===== config.mk =====
export PLATFORM = asap7
export DESIGN_NAME = led_bright_ctrl
export DESIGN_NICKNAME = d
export VERILOG_FILES = /design/src/rtl/led_bright_pkg.sv /design/src/rtl/btn_debounce.sv /design/src/rtl/led_bright_ctrl.sv
export SDC_FILE = /design/constraint.sdc
export NUM_CORES = 1
export LEC_CHECK = 0
export BUFFER_PORTS_ARGS = -buffer_cell BUFx2_ASAP7_75t_R
export CORE_ASPECT_RATIO = 0.75
export CORE_MARGIN = 1
export CORE_UTILIZATION = 30
export CORNER = BC
export CTS_CLUSTER_SIZE = 40
export DETAILED_ROUTE_END_ITERATION = 12
export PLACE_DENSITY = 0.49
export SLEW_MARGIN = 20
export SYNTH_ARGS = -nofsm -noshare
export SYNTH_HDL_FRONTEND = slang
export SYNTH_SLANG_ARGS = --single-unit

===== constraint.sdc =====
# times in ps, capacitances in fF
create_clock -name clk -period 290 [get_ports clk]
set_input_delay 58 -clock clk [delete_from_list [all_inputs] [get_ports clk]]
set_output_delay 58 -clock clk [all_outputs]
set_load 1 [all_outputs]

===== src/rtl/led_bright_pkg.sv =====
`default_nettype none
// ============================================================================
// Module      : led_bright_pkg
// Description : Shared types and helpers for the LED brightness controller:
//               per-button repeat FSM state encoding and counter sizing.
// Revision    : 1.0 - initial release
// ============================================================================
package led_bright_pkg;

    // Per-button repeat state machine, explicit 2-bit encoding
    typedef enum logic [1:0] {
        ST_IDLE   = 2'd0,
        ST_PRESS  = 2'd1,
        ST_WAIT   = 2'd2,
        ST_REPEAT = 2'd3
    } btn_state_e;

    // Width of a counter that runs 0..max_count-1 (never narrower than 1 bit)
    function automatic int cnt_width(input int max_count);
        return (max_count < 2) ? 1 : $clog2(max_count);
    endfunction

endpackage
`default_nettype wire


===== src/rtl/btn_debounce.sv =====
`default_nettype none
// ============================================================================
// Module      : btn_debounce
// Description : Active-low push-button front end: 2-flop synchroniser,
//               stability counter and registered press/release pulses.
// Revision    : 1.0 - initial release
// ============================================================================
module btn_debounce
    import led_bright_pkg::*;
#(
    parameter int DEBOUNCE_CYC = 3
) (
    input  logic clk,
    input  logic rst_n,
    input  logic btn_n,
    output logic pressed,
    output logic press_pulse,
    output logic release_pulse
);

    localparam int             CNT_W    = cnt_width(DEBOUNCE_CYC);
    localparam logic [CNT_W-1:0] CNT_LAST = CNT_W'(DEBOUNCE_CYC - 1);

    logic             sync1_q;
    logic             sync2_q;
    logic             level_q, level_d;
    logic             press_q, press_d;
    logic             release_q, release_d;
    logic [CNT_W-1:0] cnt_q, cnt_d;

    // Accept a new level only after DEBOUNCE_CYC consecutive differing samples
    always_comb begin
        level_d   = level_q;
        cnt_d     = cnt_q;
        if (sync2_q == level_q) begin
            cnt_d = '0;
        end else if (cnt_q == CNT_LAST) begin
            level_d = sync2_q;
            cnt_d   = '0;
        end else begin
            cnt_d = cnt_q + 1'b1;
        end
        press_d   = level_q & ~level_d;
        release_d = ~level_q & level_d;
    end

    // Synchroniser, debounced level and edge pulses; everything idles released
    always_ff @(posedge clk or negedge rst_n) begin
        if (!rst_n) begin
            sync1_q   <= 1'b1;
            sync2_q   <= 1'b1;
            level_q   <= 1'b1;
            cnt_q     <= '0;
            press_q   <= 1'b0;
            release_q <= 1'b0;
        end else begin
            sync1_q   <= btn_n;
            sync2_q   <= sync1_q;
            level_q   <= level_d;
            cnt_q     <= cnt_d;
            press_q   <= press_d;
            release_q <= release_d;
        end
    end

    assign pressed       = ~level_q;
    assign press_pulse   = press_q;
    assign release_pulse = release_q;

endmodule
`default_nettype wire


===== src/rtl/led_bright_ctrl.sv =====
`default_nettype none
// ============================================================================
// Module      : led_bright_ctrl
// Description : Brightness controller ahead of the PWM core. Two active-low
//               buttons drive a duty register with single steps and
//               hold-to-repeat. Optional macro LED_BRIGHT_WRAP_EN switches the
//               duty arithmetic from saturating to modulo 2^DUTY_W.
// Revision    : 1.0 - initial release
// ============================================================================
module led_bright_ctrl
    import led_bright_pkg::*;
#(
    parameter int DUTY_W        = 6,
    parameter int INIT_DUTY     = 32,
    parameter int STEP          = 4,
    parameter int DEBOUNCE_CYC  = 3,
    parameter int REPEAT_DELAY  = 20,
    parameter int REPEAT_PERIOD = 5
) (
    input  logic              clk,
    input  logic              rst_n,
    input  logic              up,
    input  logic              down,
    output logic [DUTY_W-1:0] duty,
    output logic              duty_valid,
    output logic              at_max,
    output logic              at_min
);

    localparam logic [DUTY_W-1:0] DUTY_MAX  = DUTY_W'((2 ** DUTY_W) - 1);
    localparam logic [DUTY_W-1:0] DUTY_INIT = DUTY_W'(INIT_DUTY);
    localparam int                HOLD_W    = cnt_width(REPEAT_DELAY);
    localparam int                REP_W     = cnt_width(REPEAT_PERIOD);
    localparam logic [HOLD_W-1:0] HOLD_LAST = HOLD_W'(REPEAT_DELAY - 1);
    localparam logic [REP_W-1:0]  REP_LAST  = REP_W'(REPEAT_PERIOD - 1);

    // Index 0 is the up button, index 1 the down button
    logic [1:0] btn_n;
    logic [1:0] pressed;
    logic [1:0] step_ev;
    logic       both_pressed;

    assign btn_n        = {down, up};
    assign both_pressed = &pressed;

    generate
        for (genvar gi = 0; gi < 2; gi++) begin : g_btn
            logic              press_pulse;
            logic              release_pulse;
            btn_state_e        state_q, state_d;
            logic [HOLD_W-1:0] hold_q, hold_d;
            logic [REP_W-1:0]  rep_q, rep_d;
            logic              step;

            btn_debounce #(
                .DEBOUNCE_CYC (DEBOUNCE_CYC)
            ) u_debounce (
                .clk           (clk),
                .rst_n         (rst_n),
                .btn_n         (btn_n[gi]),
                .pressed       (pressed[gi]),
                .press_pulse   (press_pulse),
                .release_pulse (release_pulse)
            );

            // Repeat FSM: a chord parks both buttons in WAIT with a frozen hold count
            always_comb begin
                state_d = state_q;
                hold_d  = hold_q;
                rep_d   = rep_q;
                step    = 1'b0;
                if (both_pressed) begin
                    state_d = ST_WAIT;
                    hold_d  = '0;
                    rep_d   = '0;
                end else begin
                    case (state_q)
                        ST_IDLE: begin
                            if (press_pulse) state_d = ST_PRESS;
                        end
                        ST_PRESS: begin
                            step    = 1'b1;
                            hold_d  = '0;
                            state_d = release_pulse ? ST_IDLE : ST_WAIT;
                        end
                        ST_WAIT: begin
                            if (release_pulse) begin
                                state_d = ST_IDLE;
                            end else if (hold_q == HOLD_LAST) begin
                                step    = 1'b1;
                                rep_d   = '0;
                                state_d = ST_REPEAT;
                            end else begin
                                hold_d = hold_q + 1'b1;
                            end
                        end
                        ST_REPEAT: begin
                            if (release_pulse) begin
                                state_d = ST_IDLE;
                            end else if (rep_q == REP_LAST) begin
                                step  = 1'b1;
                                rep_d = '0;
                            end else begin
                                rep_d = rep_q + 1'b1;
                            end
                        end
                        default: state_d = ST_IDLE;
                    endcase
                end
            end

            // FSM state and its hold/repeat counters
            always_ff @(posedge clk or negedge rst_n) begin
                if (!rst_n) begin
                    state_q <= ST_IDLE;
                    hold_q  <= '0;
                    rep_q   <= '0;
                end else begin
                    state_q <= state_d;
                    hold_q  <= hold_d;
                    rep_q   <= rep_d;
                end
            end

            assign step_ev[gi] = step;
        end
    endgenerate

    logic              inc_ev;
    logic              dec_ev;
    logic [DUTY_W-1:0] duty_q, duty_d;
    logic              duty_valid_q, duty_valid_d;

    assign inc_ev = step_ev[0] & ~step_ev[1];
    assign dec_ev = step_ev[1] & ~step_ev[0];

`ifdef LED_BRIGHT_WRAP_EN
    localparam logic [DUTY_W-1:0] STEP_N = DUTY_W'(STEP);

    // Modulo arithmetic: every accepted step is reported, even a full wrap
    always_comb begin
        duty_d       = duty_q;
        duty_valid_d = 1'b0;
        if (inc_ev) begin
            duty_d       = duty_q + STEP_N;
            duty_valid_d = 1'b1;
        end else if (dec_ev) begin
            duty_d       = duty_q - STEP_N;
            duty_valid_d = 1'b1;
        end
    end
`else
    localparam logic [DUTY_W:0] STEP_X = (DUTY_W + 1)'(STEP);
    localparam logic [DUTY_W:0] MAX_X  = {1'b0, DUTY_MAX};

    logic [DUTY_W:0] sum_x;
    logic [DUTY_W:0] diff_x;

    // Saturating arithmetic one bit wider; a step that lands on the limit it
    // already sits at changes nothing and is not reported
    always_comb begin
        sum_x  = {1'b0, duty_q} + STEP_X;
        diff_x = {1'b0, duty_q} - STEP_X;
        duty_d = duty_q;
        if (inc_ev) begin
            duty_d = (sum_x > MAX_X) ? DUTY_MAX : sum_x[DUTY_W-1:0];
        end else if (dec_ev) begin
            duty_d = diff_x[DUTY_W] ? '0 : diff_x[DUTY_W-1:0];
        end
        duty_valid_d = (duty_d != duty_q);
    end
`endif

    // Duty register and its change strobe
    always_ff @(posedge clk or negedge rst_n) begin
        if (!rst_n) begin
            duty_q       <= DUTY_INIT;
            duty_valid_q <= 1'b0;
        end else begin
            duty_q       <= duty_d;
            duty_valid_q <= duty_valid_d;
        end
    end

    assign duty       = duty_q;
    assign duty_valid = duty_valid_q;
    assign at_max     = (duty_q == DUTY_MAX);
    assign at_min     = (duty_q == '0);

endmodule
`default_nettype wire


---- Word level (Yosys, flattened, before mapping) ----
Index checks and enable logic that the tools add are counted.
operators by class
  add/subtract/negate cells ............... 8
  multiplexer cells ....................... 58
  $lt $le $gt $ge ......................... 1
  eq/ne operators ......................... 30
  bitwise gates (word level) .............. 12
  reduce and logical (&&, ||, !) cells .... 14
operators by type and width
  kind                   number
  $mux W2                16
  $mux W3                10
  $mux W5                6
  $mux W6                4
  $ne A3 B3 Y1 const B   8
  $pmux W5 S2            2
  $pmux W2 S4            2
  $mux W1                14
  $eq A2 B2 Y1 const B   6
  $ne A3 B2 Y1 const B   4
  $pmux W3 S2            2
  $reduce_and A3 Y1      4
  $reduce_bool A3 Y1     4
  $add A5 B1 Y5 const B  2
  $eq A5 B5 Y1 const B   2
  $ne A4 B3 Y1 const B   2
  $reduce_and A4 Y1      2
  $add A6 B3 Y7 const B  1
  $gt A7 B6 Y1 const B   1
  $sub A6 B3 Y7 const B  1
  $add A3 B1 Y3 const B  2
  $and A1 B1 Y1          6
  $eq A3 B3 Y1 const B   2
  $eq A6 B6 Y1 const B   1
  9 further kinds        19
word-level totals
  input bits .............................. 4
  flip-flop bits (word level) ............. 41
  output and inout port bits .............. 9
  logic and storage cells ................. 143

---- Longest topological paths before layout ----
Gate-level depths: netlist (run 1).
  depth in word-level cells ............... 10
  depth in mapped cells ................... 8

---- Cells and area by module ----
From an unflattened synthesis (run 1), not the netlist that was laid out.
unflattened totals
  cell total of the unflattened synthesis .. 241
  area total of the unflattened synthesis .. 33.563 µm²
modules (own cells, without submodules)
  module           area each (µm²)  instances  cells each  seq. area each (µm²)
  led_bright_ctrl  25.632           1          195         10.235
  btn_debounce     3.966            2          23          2.654

---- Least setup slack after synthesis (run 1) ----
OpenSTA, ideal clock, no wires.
  path kind ............................... register to register
  start ................................... register g_btn[0].hold_q[0]
  end ..................................... register duty_valid_q, in the netlist duty_valid
  slack ................................... 81.4 ps
  clock period less this slack ............ 208.6 ps
  arrival ................................. 203.4 ps
  buffers on the path ..................... 2
  stages on the path, launching flop included .. 8
  setup time .............................. 5.2 ps
  cell sequence ........................... DFFASRHQNx1 -> BUFx6f -> OR5x1 -> OA211x2 -> BUFx6f -> AND2x4 -> OR5x1 -> AO21x2
between the ends
  longest elaborated chain between the ends .. 10
RTL lines
  element                 RTL line                source
  from (decl)             led_bright_ctrl.sv:51   logic [HOLD_W-1:0] hold_q, hold_d;
  from (signal assigned)  led_bright_ctrl.sv:120  hold_q <= hold_d;
  $eq A5 B5 Y1 *          led_bright_ctrl.sv:89   end else if (hold_q == HOLD_LAST) begin
  $mux W1 *               led_bright_ctrl.sv:89
  $mux W1 *               led_bright_ctrl.sv:87   if (release_pulse) begin
  $pmux W1 S3 *           led_bright_ctrl.sv:77   case (state_q)
  $mux W1 *               led_bright_ctrl.sv:72   if (both_pressed) begin
  $not A1 Y1              led_bright_ctrl.sv:135  assign dec_ev = step_ev[1] & ~step_ev[0];
  $and A1 B1 Y1           led_bright_ctrl.sv:135
  $mux W6                 led_bright_ctrl.sv:167  end else if (dec_ev) begin
  $mux W6 *               led_bright_ctrl.sv:165  if (inc_ev) begin
  $ne A6 B6 Y1 *          led_bright_ctrl.sv:170  duty_valid_d = (duty_d != duty_q);
  net duty_valid_d        led_bright_ctrl.sv:132  logic duty_valid_q, duty_valid_d;
  to (signal assigned)    led_bright_ctrl.sv:181  duty_valid_q <= duty_valid_d;
  to (decl)               led_bright_ctrl.sv:132
Mark *: on every way through the listed nets, which the timed path passes. The rest lies on a longest branch.
A chain may end at the register's enable or synchronous reset.

---- Final worst setup path (run 1) ----
  start ................................... register duty_q[2], in the netlist duty[2]
  end ..................................... output port at_max
between the ends
  longest elaborated chain between the ends .. 1
RTL lines
  element                 RTL line                source
  from (decl)             led_bright_ctrl.sv:131  logic [DUTY_W-1:0] duty_q, duty_d;
  from (signal assigned)  led_bright_ctrl.sv:180  duty_q <= duty_d;
  $eq A6 B6 Y1            led_bright_ctrl.sv:187  assign at_max = (duty_q == DUTY_MAX);
  to (decl)               led_bright_ctrl.sv:26   output logic at_max,
Every way passes these cells.

==> results.ini, run 1 <==
[global_routing]
grt_usage_pct = 4.453
grt_max_degree = 42
grt_pass1_wl_um = 933
grt_pass1_vias = 2051
grt.overflow.total = 0

[clocking]
htree_levels = 2
post-cts-setup-buffers = 0
ctsRootBufferMaster = BUFx4
cts_tree = done
numCtsBuffers = 5
clk_pin_slew_ps = 20
insertion_delay_ps = 43
clk_path_buf_depth = 2
cts_sinks = 41
ctsResizeCount = 0
hold_buffers = 0

[worst_setup_path]
path_depth = 5
critPathTopFamily = simple AND/OR/NAND/NOR gates
rrSetupSlack_ps = 66
cp_slowest_stage_delay_ps = 68
worstPathCellList = NOR2x1 -> AND3x1 -> NAND3x1 -> INVx1 -> BUFx2
cp_slowest_cell = DFFASRHQNx1
crit_required_ps = 232
critPathCaptureType = primary output
rr_worst_depth = 6
crit_buf_inv = 2
setup.worst_path.start_class = flop
cp_max_fo = 10
crit_type = reg -> out
cp.arrival_ps = 203

[power]
power_frac_seq_pct = 36.0
pwr-share-comb_pct = 48.5
sw_frac_of_total_pct = 42.38
power_density_mw_per_mm2 = 24620
p_leak_nw = 17.81
power.internal_mw = 0.5455
clkPwrFrac_pct = 15.5
max-vdd-ir-drop_v = 0.004833
switching_power_mw = 0.4012
power_mw = 0.9467

[placement]
portBuffers = 12
pre_cts_ws_ps = 71.38
placed_area_um2 = 37.51
place.gp.congestion = 0.5405
place_hpwl_um = 409.4

[sta]
fin_crit_ps = 261.4
finalSetupViolations = 0
relSlewSlack_pct = 51.18
fin_crit_sh_pct = 90.15
finalSetupTns_ps = 0
clock_skew_ps = 3.415
hold_viol = 0
rsz0062_at_grt = no
worst_pin_slew_ps = 156.2
worst_slack_ps = 28.56
report.final.slew_viol_count = 0
fmax_mhz = 3825

[finish]
finish.utilization_pct = 35.36
drive_gt1_share_pct = 18.56
diodes = 0
syn_to_final_growth_pct = 13.86
nNetsFinal = 294
design_area_um2 = 38.45

[synthesis]
synth_area_per_cell_um2 = 0.1407
synth_cells = 240
seq_area_frac_synth_pct = 46.03
synth.distinct_cells = 34
yosysWarnings = 1
syn-cell-area_um2 = 33.77
ys_ff_latch = 41

[floorplan]
dieArea_um2 = 159.4
placeableCoreArea_um2 = 108.7
io_pins = 13
fp.dieW_um = 14.25
start_util_pct = 31.05
die_height_um = 11.19
rows = 33

[worst_hold_path]
hold_depth = 1
hold_path_class = in -> reg

[drt]
vias = 2328
via_per_inst = 6.521
ant_nets = 0
drtIter0Drc = 47
wl_per_cell_um = 1.580
wl_um = 564
drc = 0
drt_pass1_iterations = 4

[job]
cap_violations = 0

[run_status]
status = finished clean

==> synth_stat cells, drive strengths merged <==
library cell / instances / area [um2]
DFFASRHQN: 41 / 15.54
INV: 41 / 1.793
AO21: 22 / 1.939
AND3: 14 / 1.225
AND2: 13 / 1.196
NAND2: 12 / 1.050
BUF: 10 / 0.8894
OR3: 10 / 0.8748
AND4: 8 / 0.8165
NOR2: 8 / 0.7582
OA21: 8 / 0.8165
AO32: 7 / 0.8165
OR5: 7 / 0.8165
OAI21: 5 / 0.5832
AO221: 4 / 0.5832
OR4: 4 / 0.4082
AO22: 3 / 0.3937
AOI21: 3 / 0.3499
OA211: 3 / 0.3499
AOI221: 2 / 0.4082
AOI22: 2 / 0.2916
NOR3: 2 / 0.3208
OAI22: 2 / 0.2916
OR2: 2 / 0.1750
XNOR2: 2 / 0.3208
XOR2: 2 / 0.3208
AO31: 1 / 0.2333
NAND3: 1 / 0.1604
TIEHI: 1 / 0.04374
==> layout make-up <==
type	instances	area, um2
fillers	531	70.29
flip-flops and latches	41	15.54
multi-input cells	147	15.50
well taps	66	1.925
inverters	41	1.793
tie cells	41	1.793
repair buffers	13	0.9623
clock buffers	6	0.7436
clock inverters	2	0.1895
==> per-layer routing <==
metal	vias to the layer above	GRT usage (%)	routed length, um
M7	-	0	0
M1	897	-	-
M4	19	1.486	38
M6	0	0	0
M5	0	1.408	15
M3	98	7.537	235
M2	1314	11.47	273
==> worst reg2reg max path: stages, from the launching register on <==
cell         delay (ps)
DFFASRHQNx1          65
INVx1                23
OR3x1                26
OA211x2              32
AND2x4               25
OR5x1                33
AO21x2               18
==> power groups by stage <==
stage          registers, mW  logic, mW  clock network [mW]
2_1_floorplan          0.305      0.465                   0
5_1_grt                0.347      0.484               0.158
3_5_place_dp           0.346      0.460                   0
6_report               0.341      0.459               0.147
4_1_cts                0.341      0.460               0.151
3_3_place_gp           0.346      0.461                   0
==> cells by family (layout without fill, tap and decap cells) <==
kind of cell | Yosys count | count (layout) | synth area share [%]
buffers and inverters | 51 | 62 | 7.945
other | 1 | 41 | 0.1295
DFF | 41 | 41 | 46.03
and+or+nand+nor | 81 | 81 | 23.10
AOI/OAI and AO/OA | 62 | 62 | 20.90
xor gates and xnor gates | 4 | 4 | 1.900
==> layout by cell type (no fill, tap or decap), types with 3 or more instances in the layout <==
master       count
INVx1           41
DFFASRHQNx1     41
TIEHIx1         41
AO21x1          21
AND3x1          14
NAND2x1         12
AND2x2          12
BUFx2           12
OR3x1           10
AND4x1           8
OA21x2           8
OR5x1            7
NOR2x1           7
AO32x1           7
OAI21x1          5
BUFx4            5
AO221x1          4
OR4x1            4
OA211x2          3
AOI21x1          3
AO22x1           3
==> sequential cells by signal (all words and copies together) (netlist names) <==
| register | flops |
|---|---|
| g_btn.state_q | 4 |
| duty_valid | 1 |
| g_btn.u_debounce.release_pulse | 2 |
| g_btn.u_debounce.cnt_q | 4 |
| g_btn.u_debounce.sync1_q | 2 |
| g_btn.hold_q | 10 |
| g_btn.rep_q | 6 |
| g_btn.u_debounce.sync2_q | 2 |
| g_btn.u_debounce.press_pulse | 2 |
| duty | 6 |
| g_btn.u_debounce.level_q | 2 |
==> path summary, 6_finish.rpt <==
| path | from | to |
|---|---|---|
| setup / recovery | duty[2]$_DFF_PN0_ | at_max |
| hold / removal | down | g_btn[1].u_debounce.sync1_q$_DFF_PN1_ |
| setup reg to reg | g_btn[0].state_q[0]$_DFFE_PN0P_ | duty_valid$_DFF_PN0_ |
| hold reg to reg | g_btn[0].u_debounce.sync1_q$_DFF_PN1_ | g_btn[0].u_debounce.sync2_q$_DFF_PN1_ |
| max in group asynchronous | rst_n | g_btn[1].u_debounce.level_q$_DFF_PN1_ |
| min in group asynchronous | rst_n | g_btn[1].rep_q[1]$_DFFE_PN0P_ |
==> per-stage QoR <==
stage	hold slack, ps	std cells
3_5_place_dp	31.59	349
4_1_cts	10.40	357
2_1_floorplan	30.83	280
5_1_grt	8.010	357
3_3_place_gp	31.82	349
6_report	11.46	357
No activity file was read; power rests on OpenSTA's default activity.
==> run 2: changes to the inputs <==
Settings changed: BUFFER_PORTS_ARGS -buffer_cell BUFx2_ASAP7_75t_R to -buffer_cell BUFx4_ASAP7_75t_R, CORE_ASPECT_RATIO 0.75 to 0.7.
==> results.ini, run 2 (synthesized netlist as in run 1, its figures left out) <==
[finish]
regMostFlops = g_btn.hold_q
syn_to_final_growth_pct = 14.08
seq_area_um2 = 15.54  ; unchanged
final-instance-count-excl-fill = 354  ; -0.84%
finish.utilization_pct = 35.28  ; -0.075 points
nNetsFinal = 293  ; -0.34%
drive_gt1_share_pct = 18.28  ; -0.28 points
largest_reg_flops = 10  ; unchanged
layout_common_cells = 41 x INVx1, 41 x DFFASRHQNx1, 41 x TIEHIx1
fill_cells = 531  ; unchanged
diodes = 0  ; unchanged
multi_input_area_um2 = 15.50  ; unchanged

[clocking]
ctsResizeCount = 0  ; unchanged
htree_levels = 2  ; unchanged
cts_tree = done
post-cts-setup-buffers = 0  ; unchanged
ctsRootBufferMaster = BUFx4
clk_pin_slew_ps = 22  ; +2 ps
numCtsBuffers = 5  ; unchanged
insertion_delay_ps = 44  ; about the same
clk_path_buf_depth = 2  ; unchanged
cts_sinks = 41  ; unchanged
hold_buffers = 0  ; unchanged

[job]
cap_violations = 0  ; unchanged

[floorplan]
dieArea_um2 = 159.7  ; +0.14%
die_height_um = 10.88  ; -2.8%
rows = 32  ; -3.0%
fp.dieW_um = 14.68  ; +3.0%
start_util_pct = 30.93  ; -0.12 points
io_pins = 13  ; unchanged
placeableCoreArea_um2 = 109.2  ; +0.40%

[drt]
wl_m2_um = 281  ; +2.9%
wl_um = 564  ; unchanged
wl_m4_um = 36  ; -5.3%
drc = 0  ; unchanged
ant_nets = 0  ; unchanged
drt_pass1_iterations = 3  ; -1
wl_per_cell_um = 1.593  ; +0.85%
wl_m3_um = 236  ; +0.43%
via_per_inst = 6.489  ; -0.50%
drtIter0Drc = 33  ; -30%
dr.max_layer_used = M5
vias = 2297  ; -1.3%

[placement]
place_hpwl_um = 406.5  ; -0.71%
post-place-cells = 346  ; -0.86%
portBuffers = 12  ; unchanged
pre_cts_ws_ps = 69.79  ; -1.594 ps
place.gp.congestion = 0.5212  ; -3.6%

[worst_setup_path]
crit_type = reg -> out
cp.arrival_ps = 212  ; +9 ps
crit_required_ps = 232  ; about the same
cp_max_fo = 10  ; unchanged
crit_buf_inv = 2  ; unchanged
cp_slowest_cell = DFFASRHQNx1
critPathTopFamily = simple AND/OR/NAND/NOR gates
critPathCaptureType = primary output
worstPathCellList = NOR2x1 -> AND3x1 -> NAND3x1 -> INVx1 -> BUFx4
cp_slowest_stage_delay_ps = 69  ; +2 ps
setup.worst_path.start_class = flop

[sta]
worst_pin_slew_ps = 79.46  ; -76.76 ps
fin_crit_ps = 270.5  ; +9.038 ps
relSlewSlack_pct = 75.17  ; +24 points
worst_slack_ps = 19.52  ; -9.038 ps
finalSetupTns_ps = 0  ; unchanged
finalSetupViolations = 0  ; unchanged
rsz0062_at_grt = no
fin_crit_sh_pct = 93.27  ; +3.1 points
fmax_mhz = 3697  ; -3.3%
clock_skew_ps = 3.806  ; +0.3915 ps
hold_viol = 0  ; unchanged
report.final.slew_viol_count = 0  ; unchanged

[power]
power_density_mw_per_mm2 = 24340  ; -1.1%
p_leak_nw = 17.98  ; +0.92%
max-vdd-ir-drop_v = 0.004271  ; -12%

[global_routing]
grt.overflow.total = 0  ; unchanged
grt_pass1_vias = 1978  ; -3.6%
grt_max_degree = 42  ; unchanged
grt_usage_pct = 4.432  ; -0.021 points
grt_pass1_wl_um = 921  ; -1.3%

[run_status]
status = finished clean

[worst_hold_path]
hold_path_class = in -> reg

run 2: cell count changes in the layout (fill, tap and decap cells not counted), sizes merged:
cell,before,now
BUF,19,17
INV,43,44
run 2: path summary, 6_finish.rpt:
kind	start	endpoint	slack, ps	cells past startpoint
max in group asynchronous	rst_n	duty[5]$_DFF_PN1_	224	1
min in group asynchronous	rst_n	g_btn[1].rep_q[1]$_DFFE_PN0P_	26	1
min reg2reg	g_btn[0].u_debounce.sync1_q$_DFF_PN1_	g_btn[0].u_debounce.sync2_q$_DFF_PN1_	32	1
min	up	g_btn[0].u_debounce.sync1_q$_DFF_PN1_	15	1
max reg2reg	g_btn[0].state_q[0]$_DFFE_PN0P_	duty_valid$_DFF_PN0_	64	6
max	duty[3]$_DFF_PN0_	at_max	20	5
run 2: layout make-up:
| type | instances | area share [%] |
|---|---|---|
| sequential | 41 | 40.35 |
| multi-input combinational | 147 | 40.23 |
| tap | 64 | 4.845 |
| inverter | 41 | 4.656 |
| tie | 41 | 4.656 |
| timing repair buffer | 12 | 3.179 |
| clock buffer | 5 | 1.325 |
| clock inverter | 3 | 0.7570 |
run 2: routing by layer:
layer / global-route usage [%] / up-vias
M5: 1.057 / 0
M2: 12.28 / 1301
M1: - / 895
M6: 0 / 0
M3: 6.937 / 86
M4: 1.731 / 15
M7: 0 / -
run 2: report_power, final:
part | switching (mW) | internal [mW]
logic | 0.229 | 0.228
registers | 0.0983 | 0.251
clock network | 0.0817 | 0.0495
total | 0.409 | 0.528
run 2: stage by stage:
stage	power [mW]	area (um2)	hold slack, ps
after floorplan	0.7694	35.52	30.83
after CTS	0.9414	38.52	14.96
after global placement	0.8095	37.72	31.27
after global routing	0.9767	38.52	12.88
final	0.9377	38.52	14.93
after detailed placement	0.8092	37.72	32.32
==> run 3: changes to the inputs <==
Settings changed: CORE_MARGIN 1 to default, CTS_BUF_LIST from default to BUFx8_ASAP7_75t_R, GPL_ROUTABILITY_DRIVEN from default to 0.
==> results.ini, run 3 (synthesized netlist as in run 1, its figures left out) <==
[finish]
diodes = 0  ; unchanged
drive_gt1_share_pct = 18.28  ; unchanged
design_area_um2 = 38.88  ; +0.95%
regMostFlops = g_btn.hold_q
largest_reg_flops = 10  ; unchanged
layout_common_cells = 41 x INVx1, 41 x DFFASRHQNx1, 41 x TIEHIx1
nNetsFinal = 293  ; unchanged
finish.utilization_pct = 35.62  ; +0.33 points
syn_to_final_growth_pct = 15.16

[clocking]
hold_buffers = 0  ; unchanged
clk_path_buf_depth = 2  ; unchanged
ctsResizeCount = 0  ; unchanged
clk_pin_slew_ps = 16  ; -6 ps
post-cts-setup-buffers = 0  ; unchanged
numCtsBuffers = 5  ; unchanged
cts_tree = done
ctsRootBufferMaster = BUFx8
cts_sinks = 41  ; unchanged
htree_levels = 2  ; unchanged
insertion_delay_ps = 38  ; -6 ps

[worst_setup_path]
crit_type = reg -> out
worstPathCellList = NOR2x1 -> AND3x1 -> NAND3x1 -> INVx1 -> BUFx4
crit_required_ps = 232  ; about the same
crit_buf_inv = 2  ; unchanged
cp_max_fo = 10  ; unchanged
cp_slowest_stage_delay_ps = 67  ; -2 ps
critPathCaptureType = primary output
cp_slowest_cell = DFFASRHQNx1
setup.worst_path.start_class = flop
critPathTopFamily = simple AND/OR/NAND/NOR gates
cp.arrival_ps = 204  ; -8 ps

[power]
switching_power_mw = 0.4125  ; +0.73%
max-vdd-ir-drop_v = 0.004759  ; +11%
power_density_mw_per_mm2 = 25160  ; +3.4%
clkPwrFrac_pct = 17.4  ; +3.4 points
power_frac_seq_pct = 35.8  ; -1.4 points
pwr-share-comb_pct = 46.8  ; -2.0 points
p_leak_nw = 18.36  ; +2.1%
sw_frac_of_total_pct = 42.16  ; -1.5 points
power.internal_mw = 0.5659  ; +7.1%

[global_routing]
grt_pass1_wl_um = 925  ; +0.43%
grt_max_degree = 42  ; unchanged
grt_usage_pct = 4.489  ; +0.057 points
use_m4_pct = 1.731  ; unchanged
top_usage_layer = M2
grt_util_m2_pct = 12.34  ; +0.069 points
grt_pass1_vias = 1981  ; +0.15%
grt_use_m3_pct = 6.899  ; -0.038 points
grt.overflow.total = 0  ; unchanged

[drt]
drc = 0  ; unchanged
via_per_inst = 6.500  ; +0.17%
wl_per_cell_um = 1.602  ; +0.53%
drtIter0Drc = 27  ; -18%
vias = 2301  ; +0.17%
wl_um = 567  ; +0.53%
ant_nets = 0  ; unchanged
drt_pass1_iterations = 3  ; unchanged

[floorplan]
placeableCoreArea_um2 = 109.2  ; unchanged
start_util_pct = 30.93  ; unchanged
die_height_um = 10.88  ; unchanged
fp.dieW_um = 14.68  ; unchanged
rows = 32  ; unchanged
io_pins = 13  ; unchanged
dieArea_um2 = 159.7  ; unchanged

[sta]
fmax_mhz = 3811  ; +3.1%
report.final.slew_viol_count = 0  ; unchanged
finalSetupTns_ps = 0  ; unchanged
clock_skew_ps = 3.533  ; -0.2733 ps
rsz0062_at_grt = no
worst_pin_slew_ps = 80.24  ; +0.7800 ps
fin_crit_ps = 262.4  ; -8.057 ps
finalSetupViolations = 0  ; unchanged
hold_viol = 0  ; unchanged
relSlewSlack_pct = 74.93  ; -0.24 points
fin_crit_sh_pct = 90.49  ; -2.8 points

[placement]
placed_area_um2 = 37.72  ; unchanged
portBuffers = 12  ; unchanged
place_hpwl_um = 406.5  ; unchanged

[job]
cap_violations = 0  ; unchanged

[run_status]
status = finished clean

[worst_hold_path]
hold_path_class = in -> reg

## run 3: power by group through the flow
stage | Sequential [mW] | Clock, mW | Combinational [mW]
2_1_floorplan | 0.305 | 0 | 0.465
3_3_place_gp | 0.354 | 0 | 0.456
3_5_place_dp | 0.354 | 0 | 0.455
4_1_cts | 0.350 | 0.176 | 0.457
5_1_grt | 0.357 | 0.182 | 0.480
6_report | 0.350 | 0.170 | 0.458
## run 3: worst paths after layout
check | slack, ps | endpoint | start | depth (start not counted)
max reg2reg | 65 | duty[3]$_DFF_PN0_ | g_btn[0].u_debounce.level_q$_DFF_PN1_ | 6
max in group asynchronous | 216 | duty[5]$_DFF_PN1_ | rst_n | 1
max | 28 | at_max | duty[3]$_DFF_PN0_ | 5
min in group asynchronous | 34 | g_btn[0].u_debounce.cnt_q[1]$_DFF_PN0_ | rst_n | 1
min | 22 | g_btn[0].u_debounce.sync1_q$_DFF_PN1_ | up | 1
min reg2reg | 32 | g_btn[0].u_debounce.sync2_q$_DFF_PN1_ | g_btn[0].u_debounce.sync1_q$_DFF_PN1_ | 1
## run 3: worst register-to-register path: cells and delay by family, from the launching register on
kind | cells | stage delay [ps]
and+or+nand+nor | 5 | 125
DFF | 1 | 55
AOI/OAI and AO/OA | 1 | 29
## run 3: final cells by class
| cell class | count | area [um2] |
|---|---|---|
| timing repair buffer | 12 | 1.225 |
| sequential | 41 | 15.54 |
| fill | 528 | 70.29 |
| multi-input combinational | 147 | 15.50 |
| tie | 41 | 1.793 |
| tap | 64 | 1.866 |
| clock buffer | 5 | 0.8748 |
| inverter | 41 | 1.793 |
| clock inverter | 3 | 0.2916 |
## run 3: routing by layer
metal  vias to the layer above  wire length (um)  part of all wire, %
M7                           -                 0                    0
M6                           0                 0                    0
M5                           0                12                  2.1
M4                          16                35                  6.2
M3                          78               236                   42
M2                        1312               282                   50
M1                         895                 -                    -
## run 3: through the flow
step | std cells | power [mW] | setup WS [ps] | hold WS, ps
finish | 354 | 0.9784 | 27.57 | 22.17
global route | 354 | 1.018 | 20.26 | 20.86
CTS | 354 | 0.9828 | 27.35 | 22.66
detailed placement | 346 | 0.8092 | 69.79 | 32.32
global placement | 346 | 0.8095 | 70.42 | 31.27
floorplan | 280 | 0.7694 | 81.39 | 30.83
